--- config.mk ---
export PLATFORM = ihp-sg13g2
export DESIGN_NAME = memory_stage
export DESIGN_NICKNAME = d
export VERILOG_FILES = /design/src/rtl/control_unit_types_pkg.sv /design/src/rtl/cpu_types_pkg.sv /design/src/rtl/mmwbpipe_if.sv /design/src/rtl/llsc_link.sv /design/src/rtl/memory_stage.sv
export SDC_FILE = /design/constraint.sdc
export NUM_CORES = 1
export LEC_CHECK = 0
export ABC_AREA = 1
export BUFFER_PORTS_ARGS = -buffer_cell sg13g2_buf_2
export CORE_MARGIN = 17
export CORE_UTILIZATION = 30
export CTS_CLUSTER_SIZE = 8
export DETAILED_ROUTE_END_ITERATION = 8
export PLACE_DENSITY = 0.56
export SYNTH_ARGS = -nofsm -noshare
export SYNTH_HDL_FRONTEND = slang
export SYNTH_HIERARCHICAL = 1
export SYNTH_SLANG_ARGS = --single-unit
--- constraint.sdc ---
create_clock -name CLK -period 3.76 [get_ports CLK]
set_input_delay 0.564 -clock CLK [delete_from_list [all_inputs] [get_ports CLK]]
set_output_delay 0.564 -clock CLK [all_outputs]
set_load 0.01 [all_outputs]
--- src/rtl/control_unit_types_pkg.sv ---
// Decoded-op and writeback-select encodings produced by the control unit.
package control_unit_types_pkg;

  typedef enum logic [3:0] {
    NOP   = 4'h0,
    ALU   = 4'h1,
    LOAD  = 4'h2,
    STORE = 4'h3,
    BEQ   = 4'h4,
    BNE   = 4'h5,
    JUMP  = 4'h6,
    HALT  = 4'h7
  } opfunc_t;

  typedef enum logic [1:0] {
    WB_ALU = 2'd0,
    WB_MEM = 2'd1,
    WB_NPC = 2'd2
  } memtoreg_t;

endpackage

--- src/rtl/cpu_types_pkg.sv ---
// Shared datapath widths and the MM-stage access state type.
package cpu_types_pkg;

  localparam int unsigned WORD_W = 32;
  localparam int unsigned REG_W  = 5;

  typedef logic [WORD_W-1:0] word_t;
  typedef logic [REG_W-1:0]  regbits_t;

  typedef enum logic [1:0] {
    IDLE,
    ACCESS,
    HALTED
  } memstate_t;

endpackage

--- src/rtl/mmwbpipe_if.sv ---
// MM/WB pipeline latch contents, bundled for the writeback stage.
interface mmwbpipe_if;

  logic                              regwen;
  control_unit_types_pkg::memtoreg_t memtoreg;
  cpu_types_pkg::regbits_t           rd;
  cpu_types_pkg::word_t              aluout;
  cpu_types_pkg::word_t              dload;
  cpu_types_pkg::word_t              npc;
  logic                              halt;

endinterface

--- src/rtl/llsc_link.sv ---
// LL/SC link register: set by a completed LL, compared by SC, cleared by
// SC completion, a local store to the linked word, or a coherence invalidate.
module llsc_link
  import cpu_types_pkg::*;
(
  input  logic  CLK,
  input  logic  RST,
  input  logic  ll_set,
  input  word_t ll_addr,
  input  word_t sc_addr,
  output logic  sc_ok,
  input  logic  sc_done,
  input  logic  st_done,
  input  word_t st_addr,
  input  logic  ccinv,
  input  word_t ccinvaddr
);

  logic  link_valid;
  word_t link_addr;
  logic  link_clr;

  // Any event that breaks the reservation.
  always_comb begin
    link_clr = sc_done
             | (st_done & (st_addr == link_addr))
             | (ccinv & (ccinvaddr == link_addr));
    sc_ok    = link_valid & (link_addr == sc_addr);
  end

  // Link state; a same-cycle LL beats any clear because its data is newer.
  always_ff @(posedge CLK or posedge RST) begin
    if (RST) begin
      link_valid <= 1'b0;
      link_addr  <= '0;
    end else if (ll_set) begin
      link_valid <= 1'b1;
      link_addr  <= ll_addr;
    end else if (link_clr) begin
      link_valid <= 1'b0;
    end
  end

endmodule

--- src/rtl/memory_stage.sv ---
// MM stage: dcache request/stall control, LL/SC, branch resolution, MM/WB latch.
module memory_stage
  import cpu_types_pkg::*;
  import control_unit_types_pkg::*;
#(
  parameter int unsigned STALL_CNT_W = 32
) (
  input  logic                   CLK,
  input  logic                   RST,
  input  opfunc_t                mm_opfunc,
  input  memtoreg_t              mm_MemtoReg,
  input  logic                   mm_RegWEN,
  input  logic                   mm_dWENi,
  input  logic                   mm_dRENi,
  input  logic                   mm_datomic,
  input  logic                   mm_equal,
  input  logic                   mm_taken,
  input  logic                   mm_halt,
  input  regbits_t               mm_rd,
  input  word_t                  mm_npc,
  input  word_t                  mm_bpc,
  input  word_t                  mm_ALUOut,
  input  word_t                  mm_store,
  input  logic                   dhit,
  input  word_t                  dmemload,
  input  logic                   ccinv,
  input  word_t                  ccinvaddr,
  output logic                   dmemREN,
  output logic                   dmemWEN,
  output word_t                  dmemaddr,
  output word_t                  dmemstore,
  output logic                   mm_stall,
  output logic                   flush,
  output word_t                  redirect_pc,
  output logic                   wb_RegWEN,
  output memtoreg_t              wb_MemtoReg,
  output regbits_t               wb_rd,
  output word_t                  wb_ALUOut,
  output word_t                  wb_dload,
  output word_t                  wb_npc,
  output logic                   wb_halt,
  output logic                   halt_o,
  output logic [STALL_CNT_W-1:0] stall_cnt
);

  memstate_t state_q, state_d;
  logic      halt_q;
  logic [STALL_CNT_W-1:0] stall_cnt_q;

  logic active, is_sc, sc_ok, sc_fail, memop, complete;
  logic ll_set, st_done, br, actual;

  mmwbpipe_if mmwb ();

  // Request/stall decode; RST gates requests so they drop asynchronously.
  always_comb begin
    active   = !RST && !halt_q && (state_q != HALTED);
    is_sc    = mm_dWENi & mm_datomic;
    sc_fail  = is_sc & !sc_ok;
    memop    = (mm_dRENi | mm_dWENi) & !sc_fail;
    dmemREN  = active & memop & mm_dRENi;
    dmemWEN  = active & memop & mm_dWENi;
    mm_stall = active & memop & !dhit;
    complete = active & !mm_stall;
    ll_set   = active & mm_dRENi & mm_datomic & dhit;
    st_done  = active & memop & mm_dWENi & dhit;
  end

  assign dmemaddr  = mm_ALUOut;
  assign dmemstore = mm_store;

  // Branch resolution; a stalled branch waits until it can complete.
  always_comb begin
    br          = (mm_opfunc == BEQ) || (mm_opfunc == BNE);
    actual      = (mm_opfunc == BEQ) ? mm_equal : !mm_equal;
    flush       = br & (actual ^ mm_taken) & !mm_stall;
    redirect_pc = actual ? mm_bpc : mm_npc;
  end

  llsc_link u_llsc_link (
    .CLK       (CLK),
    .RST       (RST),
    .ll_set    (ll_set),
    .ll_addr   (mm_ALUOut),
    .sc_addr   (mm_ALUOut),
    .sc_ok     (sc_ok),
    .sc_done   (complete & is_sc),
    .st_done   (st_done),
    .st_addr   (mm_ALUOut),
    .ccinv     (ccinv),
    .ccinvaddr (ccinvaddr)
  );

  // Next access state.
  always_comb begin
    state_d = state_q;
    case (state_q)
      IDLE, ACCESS: begin
        if (complete && mm_halt) state_d = HALTED;
        else if (mm_stall)       state_d = ACCESS;
        else                     state_d = IDLE;
      end
      HALTED:  state_d = HALTED;
      default: state_d = IDLE;
    endcase
  end

  // State register and sticky halt.
  always_ff @(posedge CLK or posedge RST) begin
    if (RST) begin
      state_q <= IDLE;
      halt_q  <= 1'b0;
    end else begin
      state_q <= state_d;
      if (complete && mm_halt) halt_q <= 1'b1;
    end
  end

  // Saturating count of stall cycles.
  always_ff @(posedge CLK or posedge RST) begin
    if (RST) begin
      stall_cnt_q <= '0;
    end else if (mm_stall && (stall_cnt_q != '1)) begin
      stall_cnt_q <= stall_cnt_q + 1'b1;
    end
  end

  // MM/WB latch: capture on completion, bubble while stalled, freeze once halted.
  always_ff @(posedge CLK or posedge RST) begin
    if (RST) begin
      mmwb.regwen   <= 1'b0;
      mmwb.memtoreg <= WB_ALU;
      mmwb.rd       <= '0;
      mmwb.aluout   <= '0;
      mmwb.dload    <= '0;
      mmwb.npc      <= '0;
      mmwb.halt     <= 1'b0;
    end else if (complete) begin
      mmwb.regwen   <= mm_RegWEN;
      mmwb.memtoreg <= mm_MemtoReg;
      mmwb.rd       <= mm_rd;
      mmwb.aluout   <= is_sc ? word_t'(sc_ok) : mm_ALUOut;
      mmwb.dload    <= dmemload;
      mmwb.npc      <= mm_npc;
      mmwb.halt     <= mm_halt;
    end else if (mm_stall) begin
      mmwb.regwen   <= 1'b0;
      mmwb.halt     <= 1'b0;
    end
  end

  assign wb_RegWEN   = mmwb.regwen;
  assign wb_MemtoReg = mmwb.memtoreg;
  assign wb_rd       = mmwb.rd;
  assign wb_ALUOut   = mmwb.aluout;
  assign wb_dload    = mmwb.dload;
  assign wb_npc      = mmwb.npc;
  assign wb_halt     = mmwb.halt;
  assign halt_o      = halt_q;
  assign stall_cnt   = stall_cnt_q;

endmodule

==> results.toml, run 1 <==
[routing]
drc = 0
post_drt_wl_per_cell_um = 32.0
drt-total-wl_mm = 48.5
vias = 8424
drt_iter0_markers = 411
drtPass1Iterations = 4
via_per_inst = 5.56
ant_nets = 0

[setup_path]
reg2reg_from = "stall_cnt[0]"
required_ps = 4000
worstSetupPathType = "reg -> reg"
endpoint_kind = "flip-flop"
crit_start = "stall_cnt[0]"
critPathArrivalTime_ps = 2940
startpoint_type = "flip-flop"
path_max_fanout = 8

[floorplan]
io_pins = 452
coreArea_um2 = 55300
die_width_um = 271
initial_core_util = 0.303
die_h_um = 271
num_rows = 62
taps = 0
dieArea_um2 = 73200

[global_route]
grt_pass1_vias = 8910
grt_usage = 0.0847
grt_max_degree = 17
grt.overflow.total = 0
antenna_found_initial = 0
grt_pass1_wl_mm = 69.4

[sta]
final.period_utilization = 0.719
relSlewSlack = 0.850
rsz0062_at_grt = "no"
max_freq_mhz = 370
drv_fanout = 1
setup_tns_ps = 0
finalHoldViolations = 0
maxSlewViolCount = 0
period_needed_ps = 2700
setup_viol = 0
worstMarginPinSlew_ps = 376
whs_ps = 273
clock_skew_ps = 8.69

[final_layout]
fillers = 3569
fin_nets = 1719
drive_above_1_share = 0.312
multi_input_area_um2 = 6590
syn_to_final_growth_pct = 29.1
seqCellArea_um2 = 8480
n_antenna_cell = 0

[worst_hold_path]
min_path_type = "reg -> reg"
hold_path_startpoint = "state_q[1]"

[synthesis]
syn_nets = 1307
synth.distinct_cells = 27
synth_area_um2 = 16800
synthCells = 1093
postSynthAreaPerCell_um2 = 15.4
synth_seq_cells = 173
synth_flop_cell = "dfrbpq_1"
synth_warnings = 4
seq_area_frac_synth = 0.505

[clock_network]
htreeDepth = 5
cts_tree = "built"
clockBufferDepth = 3
clkTransAtPathRegs_ps = 30
post-cts-setup-buffers = 0
insertion_delay_ps = 370
cts_resized = 0
cts_made_buffers = 49
cts_sinks = 173
cts_hold_buf = 0
clockRootBuffer = "buf_8"

[placement]
hpwl_mm = 40.4
globalplace.congestion = 0.627
io_buffers = 387

[job]
drv_cap = 0

[outcome]
violations = "fanout limit"
outcome = "complete, but fails checks"

[pwr]
p_leak_nw = 2220
powerDensity_nw_per_um2 = 328
peakVddDrop_mv = 6.65
## kinds of logic (layout without fill, tap and decap cells)
logic type | after synthesis | count (layout) | synth area share
multiplexers | 61 | 61 | 0.0659
buffers and inverters | 263 | 686 | 0.102
AND/OR/NAND/NOR | 353 | 353 | 0.172
XOR/XNOR | 63 | 63 | 0.0545
AO/OA/AOI/OAI | 180 | 180 | 0.100
flip-flops | 173 | 173 | 0.505
## final cells by class
cell class              instances  share of cell area
flip-flops and latches        173               0.391
inverters                     155              0.0424
repair buffers                469               0.190
clock buffers                  49              0.0694
multi-input cells             657               0.304
clock inverters                13             0.00327
## synthesized netlist by cell type (8+ instances only)
library cell | count | area, µm²
dfrbpq_1 | 173 | 8480
nand2_1 | 140 | 1020
inv_1 | 136 | 740
o21ai_1 | 121 | 1100
buf_1 | 106 | 769
nor2_1 | 90 | 653
mux2_1 | 61 | 1110
nand3_1 | 58 | 526
xnor2_1 | 49 | 711
a21oi_1 | 33 | 299
a22oi_1 | 24 | 260
nor3_1 | 14 | 127
xor2_1 | 14 | 203
nand4_1 | 12 | 131
inv_4 | 11 | 120
nor2b_1 | 11 | 99.8
inv_2 | 8 | 58.1
nor2_2 | 8 | 87.1
## per-stage QoR
stage	std cells	utilization	instance area (µm²)	total power (W)	setup WS [ps]
final	1516	0.391	21700	0.00712	1060
after global routing	1516	0.391	21700	0.00746	505
after CTS	1516	0.391	21700	0.00718	1010
after detailed placement	1454	0.363	20100	0.00525	800
after global placement	1454	0.363	20100	0.00523	907
after floorplan	1093	-	16800	0.00442	599
## critical path: stages, from the launching register on
cell	delay [ps]
dfrbpq_1	230
nand2_1	100
nor3_1	180
nand4_1	190
nor3_1	200
nand3_1	130
nor3_1	160
nand4_1	130
nor3_1	120
nand3_1	140
nor3_1	180
nand2_1	90
nand2_1	130
buf_1	210
buf_1	120
buf_1	160
nand2_1	80
o21ai_1	40
## layout by cell type (no fill, tap or decap)
master,n
a21oi_1,33
a221oi_1,2
a22oi_1,24
and2_1,2
and4_1,1
buf_1,82
buf_16,16
buf_2,387
buf_8,33
dfrbpq_1,173
inv_1,149
inv_2,8
inv_4,11
mux2_1,61
nand2_1,140
nand2_2,2
nand2b_1,7
nand3_1,58
nand4_1,12
nor2_1,90
nor2_2,8
nor2b_1,11
nor2b_2,2
nor3_1,14
nor3_2,6
o21ai_1,121
xnor2_1,49
xor2_1,14
## sequential cells by signal (all words and copies together) (netlist names)
| signal | count |
|---|---|
| u_llsc_link/link_valid | 1 |
| halt_o | 1 |
| wb_dload | 32 |
| wb_npc | 32 |
| wb_RegWEN | 1 |
| wb_rd | 5 |
| u_llsc_link/link_addr | 32 |
| state_q | 2 |
| wb_MemtoReg | 2 |
| stall_cnt | 32 |
| wb_ALUOut | 32 |
| wb_halt | 1 |
## layer usage
metal / GRT usage / wire length, µm
Metal5: 0 / 0
Metal4: 0.000762 / 944
Metal3: 0.140 / 22000
Metal2: 0.204 / 25500
## final timing paths
path	to	slack, ps	cells after the start
max in group asynchronous	stall_cnt[16]	2250	6
min in group asynchronous	wb_ALUOut[2]	470	2
worst max-delay path	stall_cnt[3]	1060	17
worst max register to register	stall_cnt[3]	1060	17
worst min-delay path	state_q[0]	270	1
worst min register to register	state_q[0]	270	1
## where the power goes
group | switching, W | total (W) | internal, W
sequential | 0.000302 | 0.00368 | 0.00337
combinational | 0.000779 | 0.00153 | 0.000751
clock | 0.000634 | 0.00191 | 0.00127
(Power assumes the default switching activity.)
==> run 2, diff against run 1 <==
--- a/config.mk
+++ b/config.mk
@@ -11,7 +11,7 @@
 export CORE_UTILIZATION = 30
 export CTS_CLUSTER_SIZE = 8
 export DETAILED_ROUTE_END_ITERATION = 8
-export PLACE_DENSITY = 0.56
+export PLACE_DENSITY = 0.58
 export SYNTH_ARGS = -nofsm -noshare
 export SYNTH_HDL_FRONTEND = slang
 export SYNTH_HIERARCHICAL = 1
==> constraint.sdc (replaced) <==
create_clock -name CLK -period 2.32 [get_ports CLK]
set_input_delay 0.348 -clock CLK [delete_from_list [all_inputs] [get_ports CLK]]
set_output_delay 0.348 -clock CLK [all_outputs]
set_load 0.01 [all_outputs]
==> run 2 against run 1 <==
The flow still finishes with violations (fanout limit). Power up 63%. Clock skew decreased by 2.8 ps. Core utilization increased by 1.1 points. Critical path type unchanged. Largest cell class unchanged. Highest routed layer is now Metal5.
==> results.toml, run 2 (synthesis gave the netlist of run 1 again) <==
[floorplan]
taps = 0
dieArea_um2 = 73200
die_h_um = 271
die_width_um = 271
initial_core_util = 0.303
coreArea_um2 = 55300
io_pins = 452
num_rows = 62

[global_route]
antenna_found_initial = 0
grt_usage = 0.0843
grt_max_degree = 17
grt.overflow.total = 0
grt_pass1_vias = 9260
grt_pass1_wl_mm = 69.7

[final_layout]
final_util = 0.402
n_antenna_cell = 0
mostFrequentLayoutCells = "buf_2, dfrbpq_1, inv_1, nand2_1, o21ai_1"
drive_above_1_share = 0.336
fin_nets = 1774
syn_to_final_growth_pct = 32.7
mostFrequentLayoutCell = "buf_2"

[sta]
drv_fanout = 1
worstMarginPinSlew_ps = 439
setup_viol = 0
max_freq_mhz = 463
final.period_utilization = 0.930
clock_skew_ps = 5.89
period_needed_ps = 2160
relSlewSlack = 0.825
finalHoldViolations = 0
fin_ws_ps = 162
maxSlewViolCount = 0

[setup_path]
path_max_fanout = 4
worstSetupPathType = "reg -> reg"
critPathArrivalTime_ps = 2400
startpoint_type = "flip-flop"
endpoint_kind = "flip-flop"
required_ps = 2570

[pwr]
p_leak_nw = 2190
powerDensity_nw_per_um2 = 520
peakVddDrop_mv = 6.37

[routing]
wl_metal2_mm = 25.9
wl_metal4_um = 723
drt_iter0_markers = 405
ant_nets = 0
via_per_inst = 5.51
post_drt_wl_per_cell_um = 30.9
vias = 8652
wl_metal3_mm = 22.0
drt-total-wl_mm = 48.6
drc = 0
drtPass1Iterations = 4

[outcome]
violations = "fanout limit"
outcome = "complete, but fails checks"

[placement]
hpwl_mm = 40.4
post-place-ws_ps = 47.7
globalplace.congestion = 0.627
io_buffers = 387

[clock_network]
htreeDepth = 5
clockRootBuffer = "buf_8"
insertion_delay_ps = 370
cts_hold_buf = 0
cts_sinks = 173
clkTransAtPathRegs_ps = 30
clockBufferDepth = 3
cts_made_buffers = 49
cts_tree = "built"

[job]
drv_cap = 0

[worst_hold_path]
min_path_type = "in -> reg"
run 2: cell types whose count changed in the layout (fill, tap and decap cells not counted), moves of 2 or more:
| cell | before | now |
|---|---|---|
| buf_2 | 387 | 405 |
| dfrbpq_1 | 173 | 157 |
| inv_2 | 8 | 10 |
| buf_4 | 0 | 9 |
| buf_8 | 33 | 35 |
| inv_1 | 149 | 147 |
| dfrbpq_2 | 0 | 16 |
| buf_1 | 82 | 108 |
| nor3_1 | 14 | 9 |
| nor3_2 | 6 | 11 |
run 2: final cells by class:
class | instances | area [µm²]
sequential | 173 | 8500
clock inverter | 13 | 70.8
multi-input combinational | 657 | 6640
inverter | 155 | 922
fill | 3550 | 33100
timing repair buffer | 524 | 4640
clock buffer | 49 | 1500
run 2: final timing paths:
check	depth (start not counted)	startpoint	to	slack [ps]
max	14	stall_cnt[1]	stall_cnt[28]	160
min	3	mm_RegWEN	wb_RegWEN	150
max reg2reg	14	stall_cnt[1]	stall_cnt[28]	160
min reg2reg	1	state_q[1]	state_q[0]	270
max in group asynchronous	5	RST	stall_cnt[10]	1340
min in group asynchronous	2	RST	u_llsc_link/link_addr[23]	340
run 2: per-stage QoR:
stage	cells	TNS, ps	cell area, µm²	hold WS (ps)	total power [W]
after floorplan	1093	0	16800	245	0.00714
after global placement	1498	0	20500	266	0.00847
after detailed placement	1498	0	20500	268	0.00849
after CTS	1560	0	22100	130	0.0116
after global routing	1571	-168	22300	131	0.0121
final	1571	0	22300	153	0.0116
run 2: worst max-delay path: stages, from the launching register on:
cell and delay, ps:
dfrbpq_2 190, buf_8 70, nand3_1 120, nor3_2 140
nand4_1 200, nor3_2 140, nand3_1 170, nor3_2 140
nand4_1 170, nor3_2 130, nand3_1 160, nor3_2 170
buf_2 120, a21oi_1 60, nor2b_1 50
run 2: where the power goes:
| part | total, W | internal, W | switching [W] |
|---|---|---|---|
| Sequential | 0.00595 | 0.00549 | 0.000460 |
| Clock | 0.00309 | 0.00206 | 0.00103 |
| Combinational | 0.00254 | 0.00127 | 0.00127 |
| Total | 0.0116 | 0.00882 | 0.00276 |
run 2: timing repair:
item / in CTS / in global routing
endpoints found under the setup margin: 2 / 34
pin swaps: 1 / 20
hold endpoints to repair: 0 / 0
setup buffers: 0 / 11
resized for setup: 2 / 33
cloned: 0 / 0
run 2: metal layers:
layer   track usage  share of wire
Metal5            0       0.000062
Metal2        0.201           0.53
Metal4     0.000234          0.015
Metal3        0.142           0.45
==> run 3, diff against run 2 <==
==> constraint.sdc (replaced) <==
create_clock -name CLK -period 2.32 [get_ports CLK]
set_input_delay 0.348 -clock CLK [delete_from_list [all_inputs] [get_ports CLK]]
set_output_delay 0.348 -clock CLK [all_outputs]
set_load 0.05 [all_outputs]
==> run 3 against run 2 <==
The run still ends with fanout limit unresolved. Worst hold slack gained 2.2 ps. Clock skew grew 1.1 ps. Critical path type unchanged. First-iteration DRC count grew 6.9%. Fmax shrank 2.1%. Final cell count shrank 0.76%. Clock power is essentially flat. Die area is the same. Sequential cell count is the same. Worst setup slack lost 46 ps.
==> results.toml, run 3 (synthesis gave the netlist of run 1 again) <==
[global_route]
grt_usage = 0.0839
grt.overflow.total = 0
grt_pass1_wl_mm = 69.6
grt_pass1_vias = 9137
antenna_found_initial = 0
grt_max_degree = 17

[floorplan]
dieArea_um2 = 73200
die_h_um = 271
num_rows = 62
coreArea_um2 = 55300
taps = 0
die_width_um = 271
initial_core_util = 0.303
io_pins = 452

[clock_network]
insertion_delay_ps = 370
cts_sinks = 173
cts_made_buffers = 49
clockBufferDepth = 3
clkTransAtPathRegs_ps = 30
cts_tree = "built"
clockRootBuffer = "buf_8"
cts_hold_buf = 0
htreeDepth = 5

[final_layout]
syn_to_final_growth_pct = 32.1
fin_nets = 1762
mostFrequentLayoutCells = "buf_2, dfrbpq_1, inv_1, nand2_1, o21ai_1"
mostFrequentLayoutCell = "buf_2"
n_antenna_cell = 0
fin_cells = 1559
drive_above_1_share = 0.333

[routing]
wl_metal4_um = 696
ant_nets = 0
via_per_inst = 5.57
drtPass1Iterations = 4
wl_metal2_mm = 25.7
drc = 0
vias = 8688
post_drt_wl_per_cell_um = 31.0
drt-total-wl_mm = 48.4
drt_iter0_markers = 433
wl_metal3_mm = 22.0

[setup_path]
crit_buf_inv = 1
slowest_delay_ps = 210
endpoint_kind = "flip-flop"
required_ps = 2570
path_cells = "buf_8 > nand3_1 > nor3_2 > nand4_1 > nor3_2 > nand3_1 > nor3_2 > nand4_1 > nor3_2 > nand3_1 > nor3_2 > nand3_1 > nor2b_1"
startpoint_type = "flip-flop"
crit_family = "simple AND/OR/NAND/NOR gates"
path_max_fanout = 5
critPathArrivalTime_ps = 2450
worstSetupPathType = "reg -> reg"
slowest_stage = "nand4_1"
crit_top_cell = "nor3_2"

[outcome]
outcome = "complete, but fails checks"
violations = "fanout limit"

[sta]
worstMarginPinSlew_ps = 433
final.period_utilization = 0.950
clock_skew_ps = 7.02
rsz0062_at_grt = "yes"
setup_viol = 0
finalHoldViolations = 0
period_needed_ps = 2200
relSlewSlack = 0.827
drv_fanout = 1
setup_tns_ps = 0
maxSlewViolCount = 0
max_freq_mhz = 454

[placement]
globalplace.congestion = 0.635
placed_cells = 1489
io_buffers = 387
hpwl_mm = 40.5

[job]
drv_cap = 0

[pwr]
peakVddDrop_mv = 9.57
powerDensity_nw_per_um2 = 586
p_leak_nw = 2200

[worst_hold_path]
min_path_type = "in -> reg"
==> run 3: cell count changes in the layout (fill, tap and decap cells not counted), moves of 2 or more <==
cell,change
buf_2,-2
dfrbpq_1,+7
dfrbpq_2,-7
nor3_2,-2
buf_1,-12
nor3_1,+2
==> run 3: cell type report <==
class                   count  area [µm²]
clock inverters            13        70.8
clock buffers              49        1500
inverters                 155         920
fillers                  3546       33200
repair buffers            512        4570
multi-input cells         657        6630
flip-flops and latches    173        8490
==> run 3: what timing repair did <==
action / 4_1_cts / 5_1_grt
hold endpoints to repair: 0 / 0
resized for setup: 3 / 21
setup buffers: 0 / 8
pin swaps: 1 / 14
endpoints found under the setup margin: 2 / 34
gates cloned: 0 / 0
==> run 3: power breakdown <==
group          internal [W]  switching [W]
registers           0.00548       0.000464
clock network       0.00206        0.00102
logic               0.00130        0.00267
==> run 3: path summary, 6_finish.rpt <==
kind / startpoint / slack (ps) / to / depth (start not counted)
max: stall_cnt[1] / 120 / stall_cnt[28] / 13
max reg2reg: stall_cnt[1] / 120 / stall_cnt[28] / 13
min in group asynchronous: RST / 370 / u_llsc_link/link_addr[11] / 2
min reg2reg: state_q[1] / 280 / state_q[0] / 1
max in group asynchronous: RST / 1320 / wb_dload[23] / 5
min: mm_RegWEN / 160 / wb_RegWEN / 3
==> run 3: worst reg2reg max path, stage delays in order, from the launching register on <==
cell	delay (ps)
dfrbpq_2	190
buf_8	70
nand3_1	120
nor3_2	140
nand4_1	210
nor3_2	140
nand3_1	170
nor3_2	140
nand4_1	160
nor3_2	140
nand3_1	160
nor3_2	200
nand3_1	140
nor2b_1	100
==> run 3: per-layer routing <==
| metal | GRT usage | part of all wire | up-vias |
|---|---|---|---|
| Metal2 | 0.201 | 0.53 | 4035 |
| Metal1 | - | - | 4530 |
| Metal4 | 0.000234 | 0.014 | 0 |
| Metal5 | 0 | 0 | - |
| Metal3 | 0.140 | 0.45 | 123 |
==> run 3: through the flow <==
step	setup WS [ps]	hold WS (ps)	util	power [W]	cell area [µm²]
after global routing	-62.6	135	0.401	0.0135	22200
after global placement	143	284	0.369	0.00990	20400
final	116	155	0.401	0.0130	22200
after floorplan	61.7	245	-	0.00858	16800
after CTS	25.8	132	0.398	0.0131	22000
after detailed placement	110	272	0.369	0.00992	20400
